**config.mk**
```make
export PLATFORM = ihp-sg13g2
export DESIGN_NAME = ofs_pipe_bank
export DESIGN_NICKNAME = d
export VERILOG_FILES = /design/src/rtl/ofs_pkg.sv /design/src/rtl/ofs_stage.sv /design/src/rtl/ofs_pipe_bank.sv
export SDC_FILE = /design/constraint.sdc
export NUM_CORES = 1
export LEC_CHECK = 0
export BUFFER_PORTS_ARGS = -buffer_cell sg13g2_buf_1
export CAP_MARGIN = 15
export CORE_MARGIN = 17
export CORE_UTILIZATION = 55
export DETAILED_ROUTE_END_ITERATION = 12
export PLACE_DENSITY_LB_ADDON = 0.1
export SYNTH_ARGS = -nofsm -noshare
export SYNTH_HDL_FRONTEND = slang
export SYNTH_SLANG_ARGS = --single-unit
export TNS_END_PERCENT = 10
```
**constraint.sdc**
```tcl
create_clock -name SCLK -period 1.55 [get_ports SCLK]
set_clock_uncertainty 0.2 [all_clocks]
set_input_delay 0.155 -clock SCLK [delete_from_list [all_inputs] [get_ports SCLK]]
set_output_delay 0.155 -clock SCLK [all_outputs]
set_load 0.01 [all_outputs]
```
**src/rtl/ofs_pkg.sv**
```systemverilog
// Shared types and constants for the ofs_pipe_bank output-register bank.
// Optional feature macro used by the bank: OFS_GSR_EN (global set/reset sampling).
package ofs_pkg;

  localparam int OFS_CNT_W = 16;
  localparam logic [OFS_CNT_W-1:0] OFS_CNT_MAX = 16'hFFFF;
  localparam int OFS_MAX_W = 64;
  localparam int OFS_MAX_STAGES = 8;

  localparam string OFS_GSR_ENABLED = "ENABLED";
  localparam string OFS_GSR_DISABLED = "DISABLED";

  // One retiming stage at the widest supported data width.
  typedef struct packed {
    logic [OFS_MAX_W-1:0] data;
    logic                 t;
    logic                 v;
  } ofs_stage_t;

  // True when the width/depth parameters are inside the supported range.
  function automatic bit ofs_params_ok(input int width, input int stages);
    return (width >= 1) && (width <= OFS_MAX_W) &&
           (stages >= 1) && (stages <= OFS_MAX_STAGES);
  endfunction

endpackage

```
**src/rtl/ofs_stage.sv**
```systemverilog
// One {data, t, v} retiming stage: synchronous clear to {INIT, 1, 0},
// shift on enable, hold otherwise.
// With OFS_GSR_EN defined the stage also clears asynchronously on gsr_n low.
module ofs_stage
  import ofs_pkg::*;
#(
  parameter int               WIDTH = 8,
  parameter logic [WIDTH-1:0] INIT  = '0
) (
  input  logic             sclk,
  input  logic             cd,
  input  logic             sp,
`ifdef OFS_GSR_EN
  input  logic             gsr_n,
`endif
  input  logic [WIDTH-1:0] d,
  input  logic             td,
  input  logic             dv,
  output logic [WIDTH-1:0] q,
  output logic             t,
  output logic             qv
);

`ifdef OFS_GSR_EN
  // Stage register: global reset asynchronously, clear beats shift, else hold.
  always_ff @(posedge sclk or negedge gsr_n) begin
    if (!gsr_n) begin
      q  <= INIT;
      t  <= 1'b1;
      qv <= 1'b0;
    end else if (cd) begin
      q  <= INIT;
      t  <= 1'b1;
      qv <= 1'b0;
    end else if (sp) begin
      q  <= d;
      t  <= td;
      qv <= dv;
    end
  end
`else
  // Stage register: clear beats shift, else hold.
  always_ff @(posedge sclk) begin
    if (cd) begin
      q  <= INIT;
      t  <= 1'b1;
      qv <= 1'b0;
    end else if (sp) begin
      q  <= d;
      t  <= td;
      qv <= dv;
    end
  end
`endif

endmodule

```
**src/rtl/ofs_pipe_bank.sv**
```systemverilog
// Multi-bit, multi-stage registered output path toward the pad buffers.
// Data and tristate control move together through STAGES ofs_stage registers
// under a common enable; OCNT counts valid words reaching the last stage.
// Optional macro OFS_GSR_EN: sample the device GSR/PUR nets as an
// asynchronous clear with a 2-flop synchronised release of shifting.
module ofs_pipe_bank
  import ofs_pkg::*;
#(
  parameter int               WIDTH  = 8,
  parameter int               STAGES = 2,
  parameter logic [WIDTH-1:0] INIT   = '0,
  parameter string            GSR    = "ENABLED"
) (
  input  logic                 SCLK,
  input  logic                 CD,
  input  logic                 SP,
  input  logic [WIDTH-1:0]     D,
  input  logic                 TD,
  input  logic                 DV,
  output logic [WIDTH-1:0]     Q,
  output logic                 T,
  output logic                 QV,
  output logic [OFS_CNT_W-1:0] OCNT
);

  if (!ofs_params_ok(WIDTH, STAGES)) begin : g_bad_params
    $error("ofs_pipe_bank: WIDTH must be 1..64 and STAGES 1..8");
  end
  if ((GSR != OFS_GSR_ENABLED) && (GSR != OFS_GSR_DISABLED)) begin : g_bad_gsr
    $error("ofs_pipe_bank: GSR must be \"ENABLED\" or \"DISABLED\"");
  end

  // Index 0 is the input word, index i+1 is the output of stage i.
  logic [STAGES:0][WIDTH-1:0] data_s;
  logic [STAGES:0]            t_s;
  logic [STAGES:0]            v_s;
  logic                       shift_en_s;
  logic                       cnt_inc_s;
  logic [OFS_CNT_W-1:0]       ocnt_r;
  logic [OFS_CNT_W-1:0]       ocnt_nxt_s;

  assign data_s[0] = D;
  assign t_s[0]    = TD;
  assign v_s[0]    = DV;

`ifdef OFS_GSR_EN
  logic       gsr_n_s;
  logic [1:0] gsr_sync_r;

  if (GSR == OFS_GSR_ENABLED) begin : g_gsr_on
    assign gsr_n_s = GSR_INST.GSRNET & PUR_INST.PURNET;
  end else begin : g_gsr_off
    assign gsr_n_s = PUR_INST.PURNET;
  end

  // Release synchroniser: shifting resumes two edges after the global net rises.
  always_ff @(posedge SCLK or negedge gsr_n_s) begin
    if (!gsr_n_s) begin
      gsr_sync_r <= 2'b00;
    end else begin
      gsr_sync_r <= {gsr_sync_r[0], 1'b1};
    end
  end

  assign shift_en_s = SP & gsr_sync_r[1];
`else
  assign shift_en_s = SP;
`endif

  for (genvar i = 0; i < STAGES; i++) begin : g_stage
    ofs_stage #(
      .WIDTH (WIDTH),
      .INIT  (INIT)
    ) u_stage (
      .sclk  (SCLK),
      .cd    (CD),
      .sp    (shift_en_s),
`ifdef OFS_GSR_EN
      .gsr_n (gsr_n_s),
`endif
      .d     (data_s[i]),
      .td    (t_s[i]),
      .dv    (v_s[i]),
      .q     (data_s[i+1]),
      .t     (t_s[i+1]),
      .qv    (v_s[i+1])
    );
  end

  // A count happens on the edge that moves a valid word into the last stage.
  assign cnt_inc_s = shift_en_s & v_s[STAGES-1];

  // Saturating increment of the delivered-word counter.
  always_comb begin
    ocnt_nxt_s = ocnt_r;
    if (cnt_inc_s && (ocnt_r != OFS_CNT_MAX)) begin
      ocnt_nxt_s = ocnt_r + 16'd1;
    end else begin
      ocnt_nxt_s = ocnt_r;
    end
  end

`ifdef OFS_GSR_EN
  // Delivered-word counter with global and synchronous clear.
  always_ff @(posedge SCLK or negedge gsr_n_s) begin
    if (!gsr_n_s) begin
      ocnt_r <= 16'd0;
    end else if (CD) begin
      ocnt_r <= 16'd0;
    end else begin
      ocnt_r <= ocnt_nxt_s;
    end
  end
`else
  // Delivered-word counter with synchronous clear.
  always_ff @(posedge SCLK) begin
    if (CD) begin
      ocnt_r <= 16'd0;
    end else begin
      ocnt_r <= ocnt_nxt_s;
    end
  end
`endif

  assign Q    = data_s[STAGES];
  assign T    = t_s[STAGES];
  assign QV   = v_s[STAGES];
  assign OCNT = ocnt_r;

endmodule

```
==> insert_results.sql, run 1 <==
INSERT INTO impl_metrics (metric_group, metric, value, unit) VALUES
('power_and_ir_drop', 'combinational_share_of_power', '5.3', '%'),
('cts', 'clockRootBuffer', 'sg13g2_buf_4', ''),
('cts', 'clkSinkCount', '36', ''),
('min_path', 'hp-class', 'in2reg', ''),
('routing', 'dr.pass1.iters', '4', ''),
('worst_setup_path', 'r2r_end', 'OCNT[8]', ''),
('sta', 'drv_fanout', '0', ''),
('floorplan', 'core-area', '0.00548', 'mm^2'),
('sta', 'tightestPinTransition', '0.238', 'ns'),
('worst_setup_path', 'timing.critical_path.to_type', 'register', ''),
('global_routing', 'vias_in_the_first_global_route', '1506', ''),
('routing', 'routed-via-count', '1494', ''),
('sta', 'postLayoutSetupSlackWorst', '0.196', 'ns'),
('yosys', 'yosys_register_bits', '36', ''),
('global_routing', 'wire_length_of_the_first_global_routing_pass', '8.99', 'mm'),
('worst_setup_path', 'rr_startpoint', 'OCNT[3]', ''),
('sta', 'setup_viol', '0', ''),
('worst_setup_path', 'critical_path_peak_fanout', '6', ''),
('cts', 'cts_repair_resize_count', '0', ''),
('global_routing', 'gr-usage-metal3', '9.71', '%'),
('min_path', 'critical_hold_path_startpoint', 'SP', ''),
('placed_design', 'place_inst', '265', ''),
('power_and_ir_drop', 'power_switching_share', '15.0', '%'),
('run_status', 'run_status', 'finished clean', ''),
('worst_setup_path', 'timing.setup.critical_path_class', 'reg2reg', ''),
('cells_and_area', 'utilization', '74.7', '%'),
('worst_setup_path', 'critPathArrivalTime', '1.26', 'ns'),
('floorplan', 'design.portCount', '39', ''),
('min_path', 'holdPathEnd', 'g_stage[1].u_stage.q[6]', ''),
('yosys', 'ys.warnings.count', '1', ''),
('placed_design', 'place_worst_setup_slack', '0.226', 'ns'),
('cts', 'cts_tree', 'done', ''),
('floorplan', 'initial_core_util', '59.5', '%'),
('placed_design', 'place.detailed.hpwl', '4.04', 'mm'),
('sta', 'post_route_fraction_of_the_period_consumed_by_the_critical_path', '87.4', '%'),
('cells_and_area', 'finalInstanceArea', '0.00410', 'mm^2'),
('power_and_ir_drop', 'cellInternalPower', '1.54', 'mW'),
('cells_and_area', 'area_delta_synth_final', '25.7', '%'),
('worst_setup_path', 'crit_required', '1.46', 'ns'),
('floorplan', 'fp.dieArea', '0.0123', 'mm^2'),
('routing', 'dr.first_iter.drc_count', '63', ''),
('global_routing', 'antenna_violations_before_repair', '0', ''),
('global_routing', 'gr-usage-all-layers', '6.69', '%'),
('global_routing', 'top_usage_layer', 'Metal2', ''),
('worst_setup_path', 'cpMaxStageDelayCell', 'sg13g2_dfrbpq_1', ''),
('global_routing', 'grt_start_max_net_pins', '9', ''),
('power_and_ir_drop', 'power.sequential.fraction', '70.7', '%'),
('sta', 'maxSlewViolCount', '0', ''),
('worst_setup_path', 'critical_path.startpoint_type', 'register', ''),
('yosys', 'synth_top_flop_cell', 'sg13g2_dfrbpq_1', ''),
('cts', 'cts_inserted_buffers', '9', ''),
('sta', 'total_negative_slack', '0', 'ns'),
('job', 'maxCapViolCount', '0', ''),
('sta', 'whs', '0.0539', 'ns'),
('floorplan', 'row_count', '19', ''),
('routing', 'drc', '0', ''),
('power_and_ir_drop', 'static_leak', '102', 'nW'),
('sta', 'timing.max_slew.rel_slack', '90.5', '%'),
('routing', 'detail-route-antenna-nets', '0', ''),
('yosys', 'seq_area_frac_synth', '54.1', '%'),
('power_and_ir_drop', 'power.density', '443', 'mW/mm^2'),
('global_routing', 'overflow', '0', ''),
('routing', 'routed_wire_length_per_instance', '18.7', 'um'),
('routing', 'metal2_length', '2.95', 'mm'),
('min_path', 'timing.hold.worst_path_depth', '4', ''),
('placed_design', 'placement.cell_area', '0.00376', 'mm^2'),
('cells_and_area', 'layout-drive-gt1-share', '4.84', '%'),
('worst_setup_path', 'cp_cell_sequence', 'nand4_1, buf_1, nor3_2, nor2b_2, mux2_1', ''),
('routing', 'dr_wl_metal3', '2.31', 'mm'),
('cts', 'clk_latency', '0.22', 'ns'),
('floorplan', 'num_tap_cells', '0', '');
==> power groups by stage <==
stage          logic [mW]  registers [mW]  clock network, mW
6_report           0.0963            1.29              0.435
5_1_grt             0.109            1.29              0.487
4_1_cts            0.0946            1.28              0.448
3_5_place_dp       0.0776            1.30                  0
3_3_place_gp       0.0761            1.30                  0
2_1_floorplan      0.0556            1.30                  0
==> metal layers <==
metal   share of wire [%]  vias to the layer above
Metal1                  -                      822
Metal2                 54                      638
Metal3                 43                       32
Metal4                2.8                        2
Metal5               0.11                        -
==> synthesized netlist by cell type (2+ instances only) <==
cell	n	area (um^2)
sg13g2_a21oi_1	27	245
sg13g2_nand4_1	8	87.1
sg13g2_nor2b_1	10	90.7
sg13g2_inv_1	4	21.8
sg13g2_and3_1	3	38.1
sg13g2_nand2_1	26	189
sg13g2_dfrbpq_1	36	1760
sg13g2_nor3_2	2	32.7
sg13g2_and2_1	4	36.3
sg13g2_buf_1	17	123
sg13g2_mux2_1	11	200
sg13g2_nor2_1	11	79.8
sg13g2_nor3_1	3	27.2
sg13g2_nand3_1	3	27.2
sg13g2_nand2b_1	20	181
==> area by class of cell <==
type / instances / area, um^2
Tie cell: 36 / 261
Timing Repair Buffer: 64 / 564
Clock inverter: 4 / 21.8
Inverter: 4 / 21.8
Sequential cell: 36 / 1760
Fill cell: 270 / 1380
Clock buffer: 9 / 131
Multi-Input combinational cell: 136 / 1330
==> logic make-up (layout without fill, tap and decap cells) <==
kind of cell           after synthesis  after routing  synth area share, %
other                                1             36                0.223
AOI/OAI and AO/OA                   30             30                 8.69
buffers and inverters               22             81                 4.73
and+or+nand+nor                     95             95                 26.1
DFF                                 36             36                 54.1
muxes                               11             11                 6.12
==> placed cells by master, fill, tap and decap left out <==
master / instances
sg13g2_and4_1: 1
sg13g2_and2_1: 4
sg13g2_nor2_1: 11
sg13g2_nor3_1: 3
sg13g2_nor2b_2: 1
sg13g2_tiehi: 36
sg13g2_nand2_1: 26
sg13g2_nand3_1: 3
sg13g2_buf_4: 9
sg13g2_nand4_1: 8
sg13g2_o21ai_1: 1
sg13g2_a221oi_1: 1
sg13g2_buf_1: 53
sg13g2_mux2_1: 11
sg13g2_nor2b_1: 10
sg13g2_dlygate4sd3_1: 11
sg13g2_nor4_1: 1
sg13g2_nor2_2: 1
sg13g2_inv_1: 8
sg13g2_a21oi_1: 27
sg13g2_nand3b_1: 1
sg13g2_dfrbpq_1: 36
sg13g2_a21oi_2: 1
sg13g2_and3_1: 3
sg13g2_nor3_2: 2
sg13g2_nand2b_1: 20
==> sequential cells by signal, indices dropped and copies added, names as in the netlist <==
register	cells
g_stage.u_stage.q	16
OCNT	16
g_stage.u_stage.qv	2
g_stage.u_stage.t	2
==> tightest hold or removal path, delay by kind of cell <==
family / cells / cell delay (ns)
buf+inv: 2 / 0.18
simple gates: 1 / 0.05
compound gates: 1 / 0.05
==> worst max path at each step <==
| stage | cells after the start | slack [ns] | endpoint |
|---|---|---|---|
| after global placement | 5 | 0.24 | OCNT[13] |
| after detailed placement | 5 | 0.23 | OCNT[8] |
| after CTS | 5 | 0.22 | OCNT[8] |
| final | 5 | 0.20 | OCNT[8] |
| after global routing | 5 | 0.13 | OCNT[8] |
| after floorplan | 4 | 0.22 | OCNT[13] |
==> repair_timing <==
action,CTS,global route
hold buffers,11,0
endpoints found under the hold margin,11,0
setup buffers,0,0
(Power assumes the default switching activity.)
==> inputs of run 2 (changes only) <==
--- a/config.mk
+++ b/config.mk
@@ -10,6 +10,7 @@
 export CORE_MARGIN = 17
 export CORE_UTILIZATION = 55
 export DETAILED_ROUTE_END_ITERATION = 12
+export MAX_ROUTING_LAYER = Metal4
 export PLACE_DENSITY_LB_ADDON = 0.1
 export SYNTH_ARGS = -nofsm -noshare
 export SYNTH_HDL_FRONTEND = slang
==> constraint.sdc (replaced) <==
create_clock -name SCLK -period 1.4 [get_ports SCLK]
set_clock_uncertainty 0.2 [all_clocks]
set_input_delay 0.14 -clock SCLK [delete_from_list [all_inputs] [get_ports SCLK]]
set_output_delay 0.14 -clock SCLK [all_outputs]
set_load 0.01 [all_outputs]
==> run 2 against run 1 <==
- clock power rose by 9.2%
- combinational power rose by 11%
- sequential power rose by 10%
- global-route usage rose by 2.7 points
- wire length fell by 1.8%
- critical path depth did not move
- sequential share of layout area fell by 0.82 points
- via count rose by 1.1%
- hold slack got worse by 0.018 ns
- non-clock buffer count rose by 11
- setup slack got worse by 0.076 ns
- sequential cell count did not move
- critical path type unchanged
- highest routed layer is now Metal4
==> insert_results.sql, run 2 (synthesized netlist as in run 1, its figures left out) <==
INSERT INTO impl_metrics (metric_group, metric, value, unit) VALUES
('cts', 'clk_latency', '0.22', 'ns'),
('worst_setup_path', 'critical_path_peak_fanout', '4', ''),
('routing', 'metal4WireLength', '96', 'um'),
('floorplan', 'fp.dieArea', '0.0123', 'mm^2'),
('worst_setup_path', 'critical_path.startpoint_type', 'register', ''),
('floorplan', 'core-area', '0.00548', 'mm^2'),
('global_routing', 'wire_length_of_the_first_global_routing_pass', '9.08', 'mm'),
('power_and_ir_drop', 'power.density', '480', 'mW/mm^2'),
('cells_and_area', 'final_cell_count_no_fill', '300', ''),
('routing', 'vias_per_cell', '5.03', ''),
('routing', 'dr.pass1.iters', '5', ''),
('routing', 'detail-route-antenna-nets', '0', ''),
('job', 'maxCapViolCount', '0', ''),
('floorplan', 'die_width', '111', 'um'),
('placed_design', 'gp_congestion', '0.618', ''),
('global_routing', 'gr-usage-all-layers', '9.40', '%'),
('routing', 'dr.first_iter.drc_count', '86', ''),
('cts', 'cts_inserted_buffers', '9', ''),
('placed_design', 'placement.cell_area', '0.00384', 'mm^2'),
('cells_and_area', 'layout.cells.most_common', 'sg13g2_buf_1', ''),
('cts', 'clockRootBuffer', 'sg13g2_buf_4', ''),
('sta', 'tightestPinTransition', '0.230', 'ns'),
('cts', 'clkSinkCount', '36', ''),
('cells_and_area', 'finalInstanceArea', '0.00418', 'mm^2'),
('sta', 'whs', '0.0360', 'ns'),
('worst_setup_path', 'critPathArrivalTime', '1.16', 'ns'),
('placed_design', 'place.detailed.hpwl', '4.08', 'mm'),
('power_and_ir_drop', 'static_leak', '97.6', 'nW'),
('routing', 'routed_wire_length_per_instance', '17.7', 'um'),
('sta', 'grt_setup_unrepaired', 'no', ''),
('sta', 'final_count_of_hold_timing_violations', '0', ''),
('cts', 'cts_tree', 'done', ''),
('floorplan', 'design.portCount', '39', ''),
('placed_design', 'numPortBuffers', '38', ''),
('global_routing', 'grt_start_max_net_pins', '9', ''),
('cells_and_area', 'finalNetCount', '311', ''),
('floorplan', 'die_h', '111', 'um'),
('run_status', 'run_status', 'finished clean', ''),
('global_routing', 'antenna_violations_before_repair', '0', ''),
('cells_and_area', 'layout-drive-gt1-share', '4.67', '%'),
('worst_setup_path', 'timing.setup.critical_path_class', 'reg2reg', ''),
('min_path', 'hp-class', 'in2reg', ''),
('sta', 'postLayoutSetupSlackWorst', '0.120', 'ns'),
('cts', 'clockBufferDepth', '2', ''),
('sta', 'period_needed', '1.28', 'ns'),
('routing', 'detail_route.wirelength', '5.32', 'mm'),
('routing', 'drc', '0', ''),
('floorplan', 'num_tap_cells', '0', ''),
('cells_and_area', 'antenna_cells', '0', ''),
('routing', 'dr_wl_metal3', '2.32', 'mm'),
('placed_design', 'place_worst_setup_slack', '0.0718', 'ns'),
('cts', 'cts_repair_resize_count', '0', ''),
('power_and_ir_drop', 'worst_ir_drop_vdd', '2730', 'uV'),
('global_routing', 'overflow', '0', ''),
('sta', 'drv_fanout', '0', ''),
('sta', 'timing.max_slew.rel_slack', '90.8', '%'),
('cells_and_area', 'area_delta_synth_final', '28.2', '%'),
('floorplan', 'initial_core_util', '59.5', '%'),
('sta', 'setup_viol', '0', ''),
('sta', 'fmax', '781', 'MHz'),
('routing', 'routed-via-count', '1510', ''),
('global_routing', 'vias_in_the_first_global_route', '1614', ''),
('cts', 'cts-htree-levels', '3', ''),
('cells_and_area', 'utilization', '76.2', '%'),
('floorplan', 'row_count', '19', ''),
('sta', 'post_route_fraction_of_the_period_consumed_by_the_critical_path', '91.4', '%'),
('worst_setup_path', 'timing.critical_path.to_type', 'register', ''),
('power_and_ir_drop', 'totalPowerFinal', '2.00', 'mW'),
('sta', 'maxSlewViolCount', '0', ''),
('routing', 'metal2_length', '2.90', 'mm'),
('cts', 'cts.clk_slew.worst_paths', '0.04', 'ns'),
('placed_design', 'place_inst', '276', ''),
('sta', 'total_negative_slack', '0', 'ns'),
('cells_and_area', 'commonest_cells_after_routing_fill_and_taps_aside', '64 x sg13g2_buf_1, 36 x sg13g2_dfrbpq_1, 36 x sg13g2_tiehi', ''),
('worst_setup_path', 'crit_required', '1.28', 'ns');
run 2: critical path, cell delays in order, from the launching register on:
cell and delay [ns]:
sg13g2_dfrbpq_1 0.21, sg13g2_nand4_1 0.21, sg13g2_buf_1 0.13, sg13g2_nor2_1 0.11
sg13g2_nand4_1 0.14, sg13g2_a221oi_1 0.15
run 2: layer usage:
metal	track usage (%)	part of all wire, %
Metal3	10.4	44
Metal5	-	0
Metal4	0	1.8
Metal2	17.4	54
run 2: cell type report:
class                   count  area (um^2)
clock inverters             4         21.8
fillers                   267         1300
inverters                   4         21.8
repair buffers             75          644
multi-input cells         136         1330
clock buffers               9          131
flip-flops and latches     36         1760
tie cells                  36          261
run 2: repair_timing:
item / CTS / global route
hold buffers: 11 / 0
endpoints found under the hold margin: 11 / 0
setup buffers: 0 / 0
run 2: where the power goes:
part,total [mW],internal (mW),switching [mW]
sequential,1.42,1.41,0.00783
combinational,0.107,0.0514,0.0555
clock,0.475,0.244,0.232
total,2.00,1.71,0.295
run 2: final timing paths:
kind / end / slack [ns] / start / cells after the start
max: OCNT[9] / 0.12 / g_stage[0].u_stage.qv / 5
min: g_stage[0].u_stage.qv / 0.04 / SP / 4
max reg2reg: OCNT[9] / 0.12 / g_stage[0].u_stage.qv / 5
min reg2reg: g_stage[1].u_stage.q[1] / 0.10 / g_stage[0].u_stage.q[1] / 2
==> inputs of run 3 (changes only) <==
==> constraint.sdc (replaced) <==
create_clock -name SCLK -period 1.4 [get_ports SCLK]
set_clock_uncertainty 0.2 [all_clocks]
set_input_delay 0.14 -clock SCLK [delete_from_list [all_inputs] [get_ports SCLK]]
set_output_delay 0.14 -clock SCLK [all_outputs]
set_load 0.02 [all_outputs]
==> run 3 against run 2 <==
- sequential power hardly changed
- register-to-register slack worse by 0.04 ns
- utilization is 0.13 points lower
- first-iteration DRC count is 28% lower
- combinational power hardly changed
- largest power group unchanged
- sequential share of layout area is 0.074 points higher
- via count is 1.1% higher
- final area is 0.17% lower
- clock power hardly changed
- total power hardly changed
- non-clock buffer count is 1 lower
==> insert_results.sql, run 3 (synthesized netlist as in run 1, its figures left out) <==
INSERT INTO impl_metrics (metric_group, metric, value, unit) VALUES
('cells_and_area', 'finalNetCount', '310', ''),
('global_routing', 'grt_start_max_net_pins', '9', ''),
('cells_and_area', 'commonest_cells_after_routing_fill_and_taps_aside', '63 x sg13g2_buf_1, 36 x sg13g2_dfrbpq_1, 36 x sg13g2_tiehi', ''),
('cts', 'cts_repair_resize_count', '0', ''),
('routing', 'detail-route-antenna-nets', '0', ''),
('power_and_ir_drop', 'totalPowerFinal', '2.01', 'mW'),
('global_routing', 'overflow', '0', ''),
('routing', 'dr.pass1.iters', '4', ''),
('sta', 'postLayoutSetupSlackWorst', '0.0800', 'ns'),
('cts', 'cts_inserted_buffers', '9', ''),
('sta', 'fmax', '758', 'MHz'),
('min_path', 'timing.hold.worst_path_depth', '4', ''),
('run_status', 'run_status', 'finished clean', ''),
('power_and_ir_drop', 'clockPowerShare', '23.6', '%'),
('worst_setup_path', 'cp_cell_sequence', 'nand4_1, buf_1, nor3_2, and4_1, mux2_1', ''),
('power_and_ir_drop', 'static_leak', '99.8', 'nW'),
('power_and_ir_drop', 'power.density', '481', 'mW/mm^2'),
('job', 'maxCapViolCount', '0', ''),
('sta', 'final_count_of_hold_timing_violations', '0', ''),
('placed_design', 'place_inst', '275', ''),
('power_and_ir_drop', 'cellInternalPower', '1.71', 'mW'),
('global_routing', 'wire_length_of_the_first_global_routing_pass', '9.08', 'mm'),
('power_and_ir_drop', 'power.sequential.fraction', '70.9', '%'),
('min_path', 'holdPathEnd', 'g_stage[0].u_stage.qv', ''),
('cells_and_area', 'area_delta_synth_final', '28.0', '%'),
('floorplan', 'num_tap_cells', '0', ''),
('cells_and_area', 'antenna_cells', '0', ''),
('sta', 'drv_fanout', '0', ''),
('cts', 'clk_latency', '0.22', 'ns'),
('sta', 'timing.max_slew.rel_slack', '90.3', '%'),
('cells_and_area', 'utilization', '76.1', '%'),
('floorplan', 'fp.dieArea', '0.0123', 'mm^2'),
('cts', 'clockBufferDepth', '2', ''),
('global_routing', 'gr-usage-all-layers', '9.42', '%'),
('worst_setup_path', 'timing.critical_path.to_type', 'register', ''),
('routing', 'drc', '0', ''),
('power_and_ir_drop', 'power.net_switching', '0.296', 'mW'),
('routing', 'routed-via-count', '1526', ''),
('routing', 'dr.first_iter.drc_count', '62', ''),
('cts', 'cts-htree-levels', '3', ''),
('power_and_ir_drop', 'combinational_share_of_power', '5.5', '%'),
('worst_setup_path', 'worst-r2r-cell-count', '5', ''),
('cts', 'clockRootBuffer', 'sg13g2_buf_4', ''),
('worst_setup_path', 'cpMaxStageDelayCell', 'sg13g2_dfrbpq_1', ''),
('cells_and_area', 'finalInstanceArea', '0.00417', 'mm^2'),
('placed_design', 'numPortBuffers', '38', ''),
('global_routing', 'antenna_violations_before_repair', '0', ''),
('floorplan', 'die_width', '111', 'um'),
('sta', 'period_needed', '1.32', 'ns'),
('worst_setup_path', 'r2r_end', 'OCNT[13]', ''),
('floorplan', 'design.portCount', '39', ''),
('sta', 'maxSlewViolCount', '0', ''),
('placed_design', 'place.detailed.hpwl', '4.05', 'mm'),
('routing', 'routed_wire_length_per_instance', '17.8', 'um'),
('worst_setup_path', 'critical_path_peak_fanout', '5', ''),
('sta', 'setup_viol', '0', ''),
('worst_setup_path', 'timing.critical_path.slowest_cell_delay', '0.22', 'ns'),
('cells_and_area', 'final_cell_count_no_fill', '299', ''),
('worst_setup_path', 'timing.setup.critical_path_class', 'reg2reg', ''),
('floorplan', 'row_count', '19', ''),
('sta', 'grt_setup_unrepaired', 'yes', ''),
('routing', 'vias_per_cell', '5.10', ''),
('sta', 'post_route_fraction_of_the_period_consumed_by_the_critical_path', '94.3', '%'),
('floorplan', 'core-area', '0.00548', 'mm^2'),
('worst_setup_path', 'setup.reg_to_reg.worst_slack', '0.08', 'ns'),
('floorplan', 'die_h', '111', 'um'),
('cells_and_area', 'layout.cells.most_common', 'sg13g2_buf_1', ''),
('power_and_ir_drop', 'worst_ir_drop_vdd', '3590', 'uV'),
('placed_design', 'placement.cell_area', '0.00384', 'mm^2'),
('placed_design', 'place_worst_setup_slack', '0.0796', 'ns'),
('min_path', 'critical_hold_path_startpoint', 'SP', ''),
('cts', 'cts.clk_slew.worst_paths', '0.04', 'ns'),
('routing', 'detail_route.wirelength', '5.31', 'mm'),
('cts', 'postCtsSetupBuffers', '0', ''),
('min_path', 'hp-class', 'in2reg', ''),
('cells_and_area', 'filler_cell_count', '259', ''),
('cts', 'clkSinkCount', '36', ''),
('worst_setup_path', 'rr_startpoint', 'OCNT[5]', ''),
('floorplan', 'initial_core_util', '59.5', '%'),
('worst_setup_path', 'crit_required', '1.30', 'ns'),
('cts', 'cts_tree', 'done', ''),
('sta', 'tightestPinTransition', '0.244', 'ns'),
('worst_setup_path', 'critPathArrivalTime', '1.22', 'ns'),
('global_routing', 'vias_in_the_first_global_route', '1615', ''),
('cells_and_area', 'layout-drive-gt1-share', '4.68', '%'),
('power_and_ir_drop', 'power_switching_share', '14.8', '%'),
('placed_design', 'gp_congestion', '0.618', ''),
('worst_setup_path', 'critical_path.startpoint_type', 'register', '');
-- run 3: cell types whose count changed in the layout (fill, tap and decap cells not counted), sizes merged --
cell / delta
buf: -1
-- run 3: worst max path at each step --
stage	from	to	slack [ns]	cells past startpoint
floorplan	OCNT[3]	OCNT[13]	0.03	4
global placement	SP	g_stage[1].u_stage.t	0.09	7
detailed placement	SP	g_stage[1].u_stage.t	0.08	7
CTS	OCNT[5]	OCNT[14]	0.09	5
global route	OCNT[5]	OCNT[14]	-0.02	5
finish	OCNT[5]	OCNT[13]	0.08	5
-- run 3: final cells by class --
class,instances,area [um^2],share of cell area [%]
inverters,4,21.8,0.522
tie cells,36,261,6.27
clock buffers,9,131,3.13
repair buffers,74,637,15.3
clock inverters,4,21.8,0.522
multi-input cells,136,1330,32.0
flip-flops and latches,36,1760,42.3
-- run 3: worst max-delay path: cells and delay by family (launching register included) --
family	cells	cell delay, ns
multiplexers	1	0.17
flip-flops	1	0.22
buffers and inverters	1	0.14
AND/OR/NAND/NOR	3	0.48
-- run 3: routing by layer --
metal | global-route usage, % | routed length [um] | vias to the layer above
Metal1 | - | - | 853
Metal2 | 17.7 | 2920 | 641
Metal3 | 10.3 | 2250 | 32
Metal4 | 0 | 147 | 0
Metal5 | - | 0 | -
-- run 3: power groups by stage --
stage	Clock (mW)	Sequential (mW)	Combinational (mW)
detailed placement	0	1.44	0.0898
floorplan	0	1.44	0.0640
global route	0.539	1.42	0.124
finish	0.474	1.42	0.110
CTS	0.489	1.42	0.109
global placement	0	1.44	0.0889
-- run 3: through the flow --
| stage | setup TNS (ns) | hold WS (ns) |
|---|---|---|
| 2_1_floorplan | 0 | 0.0499 |
| 3_3_place_gp | 0 | 0.0839 |
| 3_5_place_dp | 0 | 0.0867 |
| 4_1_cts | 0 | 0.0256 |
| 5_1_grt | -0.0228 | 0.0534 |
| 6_report | 0 | 0.0369 |
-- run 3: what timing repair did --
| action | CTS | global route |
|---|---|---|
| hold buffers | 11 | 0 |
| hold endpoints to repair | 11 | 0 |
| endpoints found under the setup margin | 0 | 1 |
